<file path="config.mk">
export PLATFORM = ihp-sg13g2
export DESIGN_NAME = regfile_bank
export DESIGN_NICKNAME = d
export VERILOG_FILES = /design/src/rtl/regfile_pkg.sv /design/src/rtl/regfile_bank.sv
export SDC_FILE = /design/constraint.sdc
export NUM_CORES = 1
export LEC_CHECK = 0
export BUFFER_PORTS_ARGS = -buffer_cell sg13g2_buf_2
export CAP_MARGIN = 20
export CORE_UTILIZATION = 50
export CTS_CLUSTER_DIAMETER = 50
export DETAILED_ROUTE_END_ITERATION = 16
export MAX_ROUTING_LAYER = Metal4
export PLACE_DENSITY = 0.73
export SYNTH_ARGS = -nofsm -noshare
export SYNTH_HDL_FRONTEND = slang
export SYNTH_SLANG_ARGS = --single-unit
</file>
<file path="constraint.sdc">
create_clock -name i_clk -period 2.6 [get_ports i_clk]
set_clock_uncertainty 0.1 [all_clocks]
set_input_delay 0.78 -clock i_clk [delete_from_list [all_inputs] [get_ports i_clk]]
set_output_delay 0.78 -clock i_clk [all_outputs]
set_load 0.02 [all_outputs]
</file>
<file path="src/rtl/regfile_pkg.sv">
// regfile_pkg: shared op codes and FSM states for the register bank
package regfile_pkg;

   typedef enum logic [2:0] {
      OP_NOP       = 3'b000,
      OP_CLEAR     = 3'b001,
      OP_MOV_RN_R0 = 3'b010,
      OP_MOV_R0_RN = 3'b011,
      OP_LOAD_OR2  = 3'b100,
      OP_LOAD_ALU  = 3'b101,
      OP_READ      = 3'b110,
      OP_SWAP      = 3'b111
   } regfile_op_t;

   typedef enum logic {
      ST_IDLE     = 1'b0,
      ST_CLEARING = 1'b1
   } regfile_state_t;

endpackage

</file>
<file path="src/rtl/regfile_bank.sv">
// regfile_bank: handshaken register bank with R0 accumulator, sequenced clear, swap and registered reads
module regfile_bank
   import regfile_pkg::*;
#(
   parameter int WIDTH  = 8,
   parameter int DEPTH  = 8,
   parameter int ADDR_W = $clog2(DEPTH)
) (
   input  logic              i_clk,
   input  logic              i_rst,
   input  logic              i_op_valid,
   output logic              o_op_ready,
   input  logic [2:0]        i_op,
   input  logic [ADDR_W-1:0] i_sel,
   input  logic [WIDTH-1:0]  i_or2_in,
   input  logic [WIDTH-1:0]  i_alu_in,
   output logic [WIDTH-1:0]  o_dataout_a,
   output logic [WIDTH-1:0]  o_dataout_b,
   output logic              o_rd_valid
);

   regfile_state_t    r_state;
   logic [ADDR_W-1:0] r_cnt;
   logic [WIDTH-1:0]  r_regs [DEPTH];

   regfile_op_t       w_op;
   logic              w_accept;
   logic              w_rn_we;
   logic              w_r0_we;
   logic              w_read;
   logic              w_clearing;
   logic              w_last;
   logic [WIDTH-1:0]  w_rn_d;
   logic [WIDTH-1:0]  w_rn_q;

   assign o_op_ready = (r_state == ST_IDLE);

   // decode the accepted op into R0/RN write enables and RN write data
   always_comb begin
      w_op       = regfile_op_t'(i_op);
      w_accept   = i_op_valid && o_op_ready;
      w_clearing = (r_state == ST_CLEARING);
      w_last     = (r_cnt == ADDR_W'(DEPTH - 1));
      w_rn_q     = r_regs[i_sel];
      w_read     = w_accept && (w_op == OP_READ);
      w_rn_we    = w_accept && (w_op inside {OP_MOV_RN_R0, OP_LOAD_OR2, OP_LOAD_ALU, OP_SWAP});
      w_r0_we    = w_accept && (w_op == OP_MOV_R0_RN || w_op == OP_SWAP);
      w_rn_d     = (w_op == OP_LOAD_OR2) ? i_or2_in :
                   (w_op == OP_LOAD_ALU) ? i_alu_in : r_regs[0];
   end

   // register array: clear sweep first, then RN write (covers sel=0 loads), then R0 write
   always_ff @(posedge i_clk or posedge i_rst) begin
      if (i_rst) begin
         for (int k = 0; k < DEPTH; k++) r_regs[k] <= '0;
      end else begin
         for (int k = 0; k < DEPTH; k++) begin
            if (w_clearing && r_cnt == ADDR_W'(k)) r_regs[k] <= '0;
            else if (w_rn_we && i_sel == ADDR_W'(k)) r_regs[k] <= w_rn_d;
            else if (w_r0_we && k == 0) r_regs[k] <= w_rn_q;
         end
      end
   end

   // two-state sequencer: one register zeroed per cycle while clearing
   always_ff @(posedge i_clk or posedge i_rst) begin
      if (i_rst) begin
         r_state <= ST_IDLE;
         r_cnt   <= '0;
      end else if (w_clearing) begin
         r_cnt   <= r_cnt + 1'b1;
         r_state <= w_last ? ST_IDLE : ST_CLEARING;
      end else if (w_accept && w_op == OP_CLEAR) begin
         r_cnt   <= '0;
         r_state <= ST_CLEARING;
      end
   end

   // registered read port; values hold until the next READ
   always_ff @(posedge i_clk or posedge i_rst) begin
      if (i_rst) begin
         o_dataout_a <= '0;
         o_dataout_b <= '0;
         o_rd_valid  <= 1'b0;
      end else begin
         o_rd_valid <= w_read;
         if (w_read) begin
            o_dataout_a <= r_regs[0];
            o_dataout_b <= w_rn_q;
         end
      end
   end

endmodule

</file>
==> results_dict.tcl, run 1 <==
set metrics [dict create \
    tightest_slew_ns 0.567 \
    post_cts.repair.setup_buffers 0 \
    yosysMostFrequentCell "dfrbpq_1" \
    antenna_found_initial 0 \
    initial_utilization 0.518 \
    synth_area_sq_um 8290 \
    clkTransAtPathRegs_ns 0.03 \
    num_vias 3226 \
    ios 43 \
    hold_viol_final 0 \
    ys_seq_area_frac 0.502 \
    finish.utilization 0.562 \
    cts.sinks 85 \
    crit_fanout 8 \
    irDropWorstVdd_mv 3.92 \
    hold_buffers 0 \
    syn_avg_cell_area_sq_um 19.1 \
    die_h_microns 164 \
    postRouteAntennaNets 0 \
    setup_ws_ns 0.767 \
    fmax_mhz 545 \
    cts_root_buf "buf_4" \
    finalSetupTns_ns 0 \
    place_hpwl_mm 11.2 \
    highest_layer "Metal4" \
    pre_cts_ws_ns 0.438 \
    synth_top_area_cell "dfrbpq_1" \
    rows 33 \
    totalWireLength_mm 14.3 \
    core_region_area_sq_um 16000 \
    finalSetupViolCount 0 \
    crit_path_start_kind "input port" \
    max_slew_margin 0.774 \
    firstDrtPassIters 4 \
    grt_use_total 0.105 \
    yosys_warnings 1 \
    drt-metal2-wl_mm 7.35 \
    power.total_mw 3.89 \
    swShare 0.217 \
    rsz0062_at_grt "false" \
    power.switching_mw 0.844 \
    seq_area_sq_um 4160 \
    cts_buffers 17 \
    period_needed_ns 1.83 \
    ys_seq_elements 85 \
    cts_max_level 4 \
    tapCellCount 0 \
    place_congestion 0.556 \
    clkLatencyLatePin_ns 0.33 \
    violations "max-fanout violations" \
    worstPathRequired_ns 2.71 \
    drv_fanout 1 \
    die_area_sq_um 26800 \
    drt_iter0_markers 200 \
    postSynthCellCount 433 \
    pwr-share-comb 0.188 \
    status "finished with violations" \
    avgRoutedWirePerCell_microns 28.4 \
    pwr_density_cell_nw_per_um2 433 \
    synth_nets 458 \
    wl_metal3_mm 6.50 \
    cp_data_arrival_time_ns 1.94 \
    ys_dominant_reg_cell "dfrbpq_1" \
    overflow 0 \
    fp.dieW_microns 164 \
    path_class "input port to register" \
    multi_input_area_sq_um 3680 \
    wl_metal4_microns 443 \
    crit_path_end_kind "register" \
    grt_max_degree 17 \
    drv_slew 0 \
    p_seq_frac 0.602 \
    hold_class "register to register" \
    fin_nets 520 \
    grt_pass1_vias 3439 \
    cts_tree "done" \
    portBuffers 42 \
    clkPwrFrac 0.210 \
    synth.area.top_cells "dfrbpq_1 (50%), mux2_1 (16%), nand2_1 (4.0%), nor2b_1 (3.4%), o21ai_1 (3.0%)" \
    cts_buffer_depth 2 \
    intPower_mw 3.04 \
    p_leak_nw 492 \
    final_cell_area_sq_um 8980 \
    grt_pass1_wl_mm 22.9 \
    fin_crit_sh 0.705 \
    num_antenna_cells 0 \
    max_cap_violations 0 \
    viasPerCell 6.40 \
    post_cts_resized 0 \
    area_growth_pct 8.34 \
    drcViolationCount 0 \
    drive_gt1_frac 0.143 \
    fillers 836 \
    place_area_sq_um 8530 \
    synth_top_cells_by_count "dfrbpq_1 (85), mux2_1 (74), nand2_1 (46), nor2b_1 (31), o21ai_1 (27)" \
    ys_types 35 \
    synth_top_area_frac 0.502 \
]
cells by family after synthesis:
logic type             count (synthesis)  share of synthesized area
multiplexers                          80                      0.190
XOR/XNOR                               3                    0.00525
AO/OA/AOI/OAI                         62                     0.0779
AND/OR/NAND/NOR                      161                      0.172
flip-flops                            85                      0.502
buffers and inverters                 42                     0.0532
placed cells by master, fill, tap and decap left out, drive strengths merged, types with 5 or more instances in the layout:
cell type and count:
nor2 23, nand3 7, mux4 6, dfrbpq 85, mux2 74, nor2b 34
and2 22, nor3 6, o21ai 27, a22oi 5, buf 95, nand2 46
a21o 10, inv 18, a21oi 18, nand2b 5
critical path, cell delays in order:
cell,delay (ns)
buf_2,0.09
nor2b_2,0.15
xor2_1,0.22
nand3_1,0.22
nor2_2,0.26
mux2_1,0.22
final timing paths:
check / slack, ns / depth (start not counted) / endpoint / startpoint
setup / recovery: 0.77 / 6 / r_regs[19] / i_op[1]
hold / removal: 0.19 / 2 / o_dataout_b[7] / o_dataout_b[7]
setup reg to reg: 1.21 / 6 / r_regs[41] / r_state
hold reg to reg: 0.19 / 2 / o_dataout_b[7] / o_dataout_b[7]
max in group asynchronous: 1.16 / 4 / r_regs[61] / i_rst
min in group asynchronous: 0.73 / 2 / r_regs[24] / i_rst
power by group through the flow:
stage | Sequential (mW) | Clock [mW] | Combinational [mW]
3_5_place_dp | 2.36 | 0 | 0.734
5_1_grt | 2.37 | 0.879 | 0.814
6_report | 2.34 | 0.815 | 0.733
3_3_place_gp | 2.36 | 0 | 0.716
2_1_floorplan | 2.36 | 0 | 0.525
4_1_cts | 2.35 | 0.833 | 0.739
metrics by stage:
stage	hold WS, ns	cells
floorplan	0.170	433
finish	0.187	504
global placement	0.173	476
global route	0.199	504
detailed placement	0.177	476
CTS	0.187	504
state kept, by name (all words and copies together), names as in the netlist:
signal	cells
o_dataout_a	8
o_dataout_b	8
o_rd_valid	1
r_cnt	3
r_regs	64
r_state	1
routing by layer:
| layer | global-route usage | vias up |
|---|---|---|
| Metal5 | - | - |
| Metal2 | 0.190 | 1469 |
| Metal1 | - | 1693 |
| Metal3 | 0.120 | 64 |
| Metal4 | 0.000685 | 0 |
area by class of cell:
class	count	share of cell area
flip-flops and latches	85	0.464
multi-input cells	306	0.410
repair buffers	78	0.0715
clock inverters	11	0.00667
inverters	7	0.00424
clock buffers	17	0.0436
Note: power is estimated with default switching activity, not from simulation.
==> inputs of run 2 (changes only) <==
--- a/config.mk
+++ b/config.mk
@@ -5,13 +5,14 @@
 export SDC_FILE = /design/constraint.sdc
 export NUM_CORES = 1
 export LEC_CHECK = 0
+export ABC_AREA = 1
 export BUFFER_PORTS_ARGS = -buffer_cell sg13g2_buf_2
 export CAP_MARGIN = 20
 export CORE_UTILIZATION = 50
 export CTS_CLUSTER_DIAMETER = 50
 export DETAILED_ROUTE_END_ITERATION = 16
 export MAX_ROUTING_LAYER = Metal4
-export PLACE_DENSITY = 0.73
+export PLACE_DENSITY = 0.71
 export SYNTH_ARGS = -nofsm -noshare
 export SYNTH_HDL_FRONTEND = slang
 export SYNTH_SLANG_ARGS = --single-unit
==> constraint.sdc (replaced) <==
create_clock -name i_clk -period 1.8 [get_ports i_clk]
set_clock_uncertainty 0.1 [all_clocks]
set_input_delay 0.54 -clock i_clk [delete_from_list [all_inputs] [get_ports i_clk]]
set_output_delay 0.54 -clock i_clk [all_outputs]
set_load 0.02 [all_outputs]
==> results_dict.tcl, run 2 <==
set metrics [dict create \
    drv_slew 0 \
    fin_crit_sh 0.806 \
    ys_seq_area_frac 0.520 \
    crit_path_start_kind "register" \
    pwr-share-comb 0.212 \
    worstPathRequired_ns 1.90 \
    cts_buffers 17 \
    hold_class "register to register" \
    synth_area_sq_um 8000 \
    finalSetupViolCount 0 \
    place_hpwl_mm 12.8 \
    cts_buffer_depth 2 \
    overflow 0 \
    worst-path-stages 8 \
    synth_top_area_cell "dfrbpq_1" \
    max_cap_violations 0 \
    synth_nets 590 \
    firstDrtPassIters 5 \
    ys_types 22 \
    period_needed_ns 1.45 \
    crit_fanout 8 \
    tightest_slew_ns 0.448 \
    placed_cells_incl_taps 632 \
    ys_dominant_reg_cell "dfrbpq_1" \
    crit_top_cell "o21ai_1" \
    antenna_found_initial 0 \
    drive_gt1_frac 0.144 \
    clkLatencyLatePin_ns 0.33 \
    intPower_mw 4.30 \
    finalSetupTns_ns 0 \
    grt_use_metal4 0.00452 \
    postSynthCellCount 565 \
    pwr_density_cell_nw_per_um2 637 \
    rr_endpoint "r_regs[5]" \
    totalWireLength_mm 16.5 \
    rsz0062_at_grt "false" \
    fp.dieW_microns 162 \
    final_cell_area_sq_um 9090 \
    critPathTopFamily "simple AND/OR/NAND/NOR gates" \
    crit-reg2reg-launch "r_state" \
    place_congestion 0.613 \
    initial_utilization 0.508 \
    drcViolationCount 0 \
    grt_use_total 0.124 \
    avgRoutedWirePerCell_microns 25.0 \
    post_cts_resized 0 \
    cts_tree "done" \
    synth.area.top_cells "dfrbpq_1 (52%), nand2_1 (16%), o21ai_1 (8.5%), nand3_1 (6.6%), inv_1 (5.4%)" \
    worst_hold_slack_ns 0.204 \
    max_stage_delay_ns 0.26 \
    drt_iter0_markers 261 \
    irDropWorstVdd_mv 29.1 \
    clkPwrFrac 0.206 \
    ys_seq_elements 85 \
    syn_avg_cell_area_sq_um 14.2 \
    cts_root_buf "buf_4" \
    synth_top_cells_by_count "nand2_1 (171), dfrbpq_1 (85), inv_1 (79), o21ai_1 (75), nand3_1 (58)" \
    ios 43 \
    drv_fanout 1 \
    place_area_sq_um 8640 \
    largest_register_ffs 64 \
    core_region_area_sq_um 15700 \
    cts_max_level 4 \
    power.switching_mw 1.50 \
    die_h_microns 162 \
    hold_viol_final 0 \
    status "finished with violations" \
    grt_pass1_wl_mm 26.5 \
    worst-r2r-cell-count 8 \
    cp_data_arrival_time_ns 1.55 \
    violations "max-fanout violations" \
    grt_max_degree 17 \
    num_vias 3864 \
    postRouteAntennaNets 0 \
    path_cells "inv_8 > nand2_2 > inv_2 > nand3_1 > nor2_1 > nand2_1 > o21ai_1 > o21ai_1" \
    fin_nets 676 \
    p_seq_frac 0.582 \
    hold_buffers 0 \
    layout_commonest_cell "nand2_1" \
    top_register "r_regs" \
    grt_pass1_vias 4063 \
    rrSetupSlack_ns 0.35 \
    portBuffers 42 \
    grt_use_metal3 0.146 \
    critPathBufInv 2 \
    layout_common_cells "nand2_1 (171), inv_1 (89), dfrbpq_1 (85)" \
    area_growth_pct 13.6 \
    finish.utilization 0.577 \
    tapCellCount 0 \
    yosys_warnings 1 \
    num_antenna_cells 0 \
    viasPerCell 5.85 \
    metal2_usage 0.216 \
    yosysMostFrequentCell "nand2_1" \
    grt.busiest_layer "Metal2" \
    final_cells 660 \
    path_class "register to register" \
    post_cts.repair.setup_buffers 0 \
    crit_end "r_regs[5]" \
    slowest_stage "dfrbpq_1" \
    synth_top_area_frac 0.520 \
    p_leak_nw 456 \
    top_regs "r_regs (64), o_dataout_a (8), o_dataout_b (8)" \
    rows 33 \
    max_slew_margin 0.821 \
    crit_path_end_kind "register" \
    clkTransAtPathRegs_ns 0.04 \
    swShare 0.258 \
    startpoint "r_state" \
    cts.sinks 85 \
    fmax_mhz 689 \
    die_area_sq_um 26100 \
]
[run 2: cell count changes after synthesis, sizes merged, moves of 32 or more]
cell   previous run  this run
nand2            46       174
inv               7        84
mux2             74        13
nand3             7        58
o21ai            27        75
nor2b            34         2
[run 2: layer usage]
layer	vias up	routed length [microns]
Metal3	104	7460
Metal4	0	748
Metal1	2019	-
Metal5	-	0
Metal2	1741	8280
[run 2: final cells by class]
type	instances	area, sq um
Fill cell	900	6660
Inverter	84	479
Clock inverter	11	59.9
Multi-Input combinational cell	373	3160
Timing Repair Buffer	90	836
Sequential cell	85	4160
Clock buffer	17	392
[run 2: cell families (layout without fill, tap and decap cells)]
| group | count (synthesis) | in the layout | synth area share |
|---|---|---|---|
| buffers and inverters | 107 | 202 | 0.0848 |
| AND/OR/NAND/NOR | 278 | 278 | 0.273 |
| multiplexers | 13 | 13 | 0.0295 |
| flip-flops | 85 | 85 | 0.520 |
| AO/OA/AOI/OAI | 82 | 82 | 0.0929 |
[run 2: through the flow]
step	worst slack [ns]	total power, mW
floorplan	0.211	4.13
global placement	0.0427	4.59
detailed placement	0.0263	4.63
CTS	0.364	5.81
global route	0.222	6.07
finish	0.349	5.79
[run 2: worst register-to-register path, stage delays in order (launching register included)]
cell and delay [ns]:
dfrbpq_1 0.26, inv_8 0.05, nand2_2 0.06, inv_2 0.04
nand3_1 0.17, nor2_1 0.20, nand2_1 0.12, o21ai_1 0.21
o21ai_1 0.11
[run 2: worst min-delay path by stage]
stage	startpoint	to	cells past startpoint
after floorplan	r_regs[32]	r_regs[32]	2
after global placement	r_regs[31]	r_regs[31]	2
after detailed placement	r_regs[44]	r_regs[44]	2
after CTS	r_regs[44]	r_regs[44]	2
after global routing	r_regs[25]	r_regs[25]	2
final	r_regs[25]	r_regs[25]	2
[run 2: power groups by stage]
stage | Combinational, mW | Clock [mW] | Sequential [mW]
floorplan | 0.706 | 0 | 3.42
global placement | 1.20 | 0 | 3.39
detailed placement | 1.23 | 0 | 3.40
CTS | 1.23 | 1.20 | 3.38
global route | 1.37 | 1.28 | 3.41
finish | 1.23 | 1.19 | 3.37
==> inputs of run 3 (changes only) <==
--- a/config.mk
+++ b/config.mk
@@ -12,7 +12,7 @@
 export CTS_CLUSTER_DIAMETER = 50
 export DETAILED_ROUTE_END_ITERATION = 16
 export MAX_ROUTING_LAYER = Metal4
-export PLACE_DENSITY = 0.71
+export PLACE_DENSITY = 0.74
 export SYNTH_ARGS = -nofsm -noshare
 export SYNTH_HDL_FRONTEND = slang
 export SYNTH_SLANG_ARGS = --single-unit
==> constraint.sdc (replaced) <==
create_clock -name i_clk -period 1.3 [get_ports i_clk]
set_clock_uncertainty 0.1 [all_clocks]
set_input_delay 0.39 -clock i_clk [delete_from_list [all_inputs] [get_ports i_clk]]
set_output_delay 0.39 -clock i_clk [all_outputs]
set_load 0.02 [all_outputs]
==> results_dict.tcl, run 3 (same netlist as run 2, synthesis figures left out) <==
set metrics [dict create \
    status "finished with violations" \
    finish.utilization 0.626 \
    p_leak_nw 431 \
    crit_path_end_kind "register" \
    violations "max-fanout violations" \
    crit_path_start_kind "register" \
    drv_fanout 1 \
    pwr_density_cell_nw_per_um2 849 \
    cts_max_level 4 \
    drcViolationCount 0 \
    tapCellCount 0 \
    drive_gt1_frac 0.196 \
    grt_use_total 0.125 \
    fin_nets 731 \
    hold_buffers 0 \
    layout_common_cells "nand2_1 (159), dfrbpq_1 (84), inv_1 (82)" \
    cts_tree "done" \
    fp.dieW_microns 162 \
    ios 43 \
    max_slew_margin 0.894 \
    finalSetupViolCount 0 \
    grt_pass1_vias 4098 \
    clkTransAtPathRegs_ns 0.04 \
    irDropWorstVdd_mv 27.4 \
    drt_iter0_markers 330 \
    core_region_area_sq_um 15700 \
    pre_cts_ws_ns -0.298 \
    final_cell_area_sq_um 9860 \
    place_area_sq_um 9280 \
    crit-reg2reg-launch "r_state" \
    drt-metal2-wl_mm 8.82 \
    grt_pass1_wl_mm 26.9 \
    setup_ws_ns 0.0199 \
    firstDrtPassIters 5 \
    rrSetupSlack_ns 0.02 \
    period_needed_ns 1.28 \
    path_class "register to register" \
    worstPathRequired_ns 1.42 \
    totalWireLength_mm 17.2 \
    clkLatencyLatePin_ns 0.34 \
    num_vias 4217 \
    place_congestion 0.585 \
    cts_root_buf "buf_4" \
    hold_viol_final 0 \
    largest_register_ffs 64 \
    top_regs "r_regs (64), o_dataout_a (8), o_dataout_b (8)" \
    area_growth_pct 23.2 \
    worstHoldStart "r_regs[23]" \
    fmax_mhz 781 \
    overflow 0 \
    power.total_mw 8.37 \
    die_h_microns 162 \
    antenna_found_initial 0 \
    rsz0062_at_grt "true" \
    num_antenna_cells 0 \
    worst-r2r-cell-count 10 \
    tightest_slew_ns 0.266 \
    viasPerCell 5.90 \
    grt_max_degree 17 \
    fin_crit_sh 0.985 \
    portBuffers 42 \
    top_register "r_regs" \
    avgRoutedWirePerCell_microns 24.1 \
    cts_buffer_depth 2 \
    initial_utilization 0.508 \
    hold_path_end "r_regs[23]" \
    hold_class "register to register" \
    crit_fanout 8 \
    startpoint "r_state" \
    drv_slew 0 \
    die_area_sq_um 26100 \
    cp_data_arrival_time_ns 1.40 \
    cts.sinks 85 \
    cts_buffers 17 \
    wl_metal4_mm 1.26 \
    place_hpwl_mm 13.4 \
    wl_metal3_mm 7.14 \
    rows 33 \
    postRouteAntennaNets 0 \
    max_cap_violations 0 \
    hold_depth 2 \
    layout_commonest_cell "nand2_1" \
    finalSetupTns_ns 0 \
    rr_endpoint "r_regs[58]" \
]
run 3: cell types whose count changed in the layout (fill, tap and decap cells not counted), sizes merged:
cell	delta
buf	+55
run 3: worst max-delay path by stage:
stage                     slack (ns)         end
final                           0.02  r_regs[58]
after global routing           -0.05  r_regs[59]
after CTS                      -0.02  r_regs[41]
after detailed placement       -0.30  r_regs[41]
after global placement         -0.22  r_regs[44]
after floorplan                -0.11  r_regs[56]
run 3: through the flow:
step	instances	hold WS [ns]
6_report	715	0.201
3_5_place_dp	682	0.188
2_1_floorplan	565	0.177
4_1_cts	710	0.201
3_3_place_gp	682	0.188
5_1_grt	715	0.218
run 3: power by group:
group          internal, mW  total [mW]  switching, mW
registers              4.40        4.66          0.254
logic                 0.871        2.08           1.20
clock network         0.953        1.64          0.687
total                  6.23        8.37           2.15
run 3: worst max-delay path: stages, from the launching register on:
cell      delay [ns]
dfrbpq_2        0.21
inv_8           0.03
nand2_2         0.04
inv_2           0.03
nand3_1         0.10
buf_1           0.10
nor3_2          0.18
nor2b_2         0.08
nor2_2          0.17
nand2_2         0.09
nand2_2         0.04
run 3: final cells by class:
cell class | instances | area, sq um
clock inverter | 11 | 59.9
multi-input combinational | 373 | 3220
inverter | 84 | 503
fill | 815 | 5890
sequential | 85 | 4170
timing repair buffer | 145 | 1520
clock buffer | 17 | 392
run 3: layer usage:
metal   part of all wire  vias to the layer above  global-route usage
Metal1                 -                     2140                   -
Metal3              0.41                      183               0.131
Metal5                 0                        -                   -
Metal2              0.51                     1894               0.237
Metal4             0.073                        0             0.00590
run 3: what timing repair did:
| action | in CTS | in global routing |
|---|---|---|
| pin swaps | 0 | 6 |
| setup buffers | 0 | 6 |
| resized for setup | 9 | 19 |
| setup endpoints to repair | 26 | 64 |
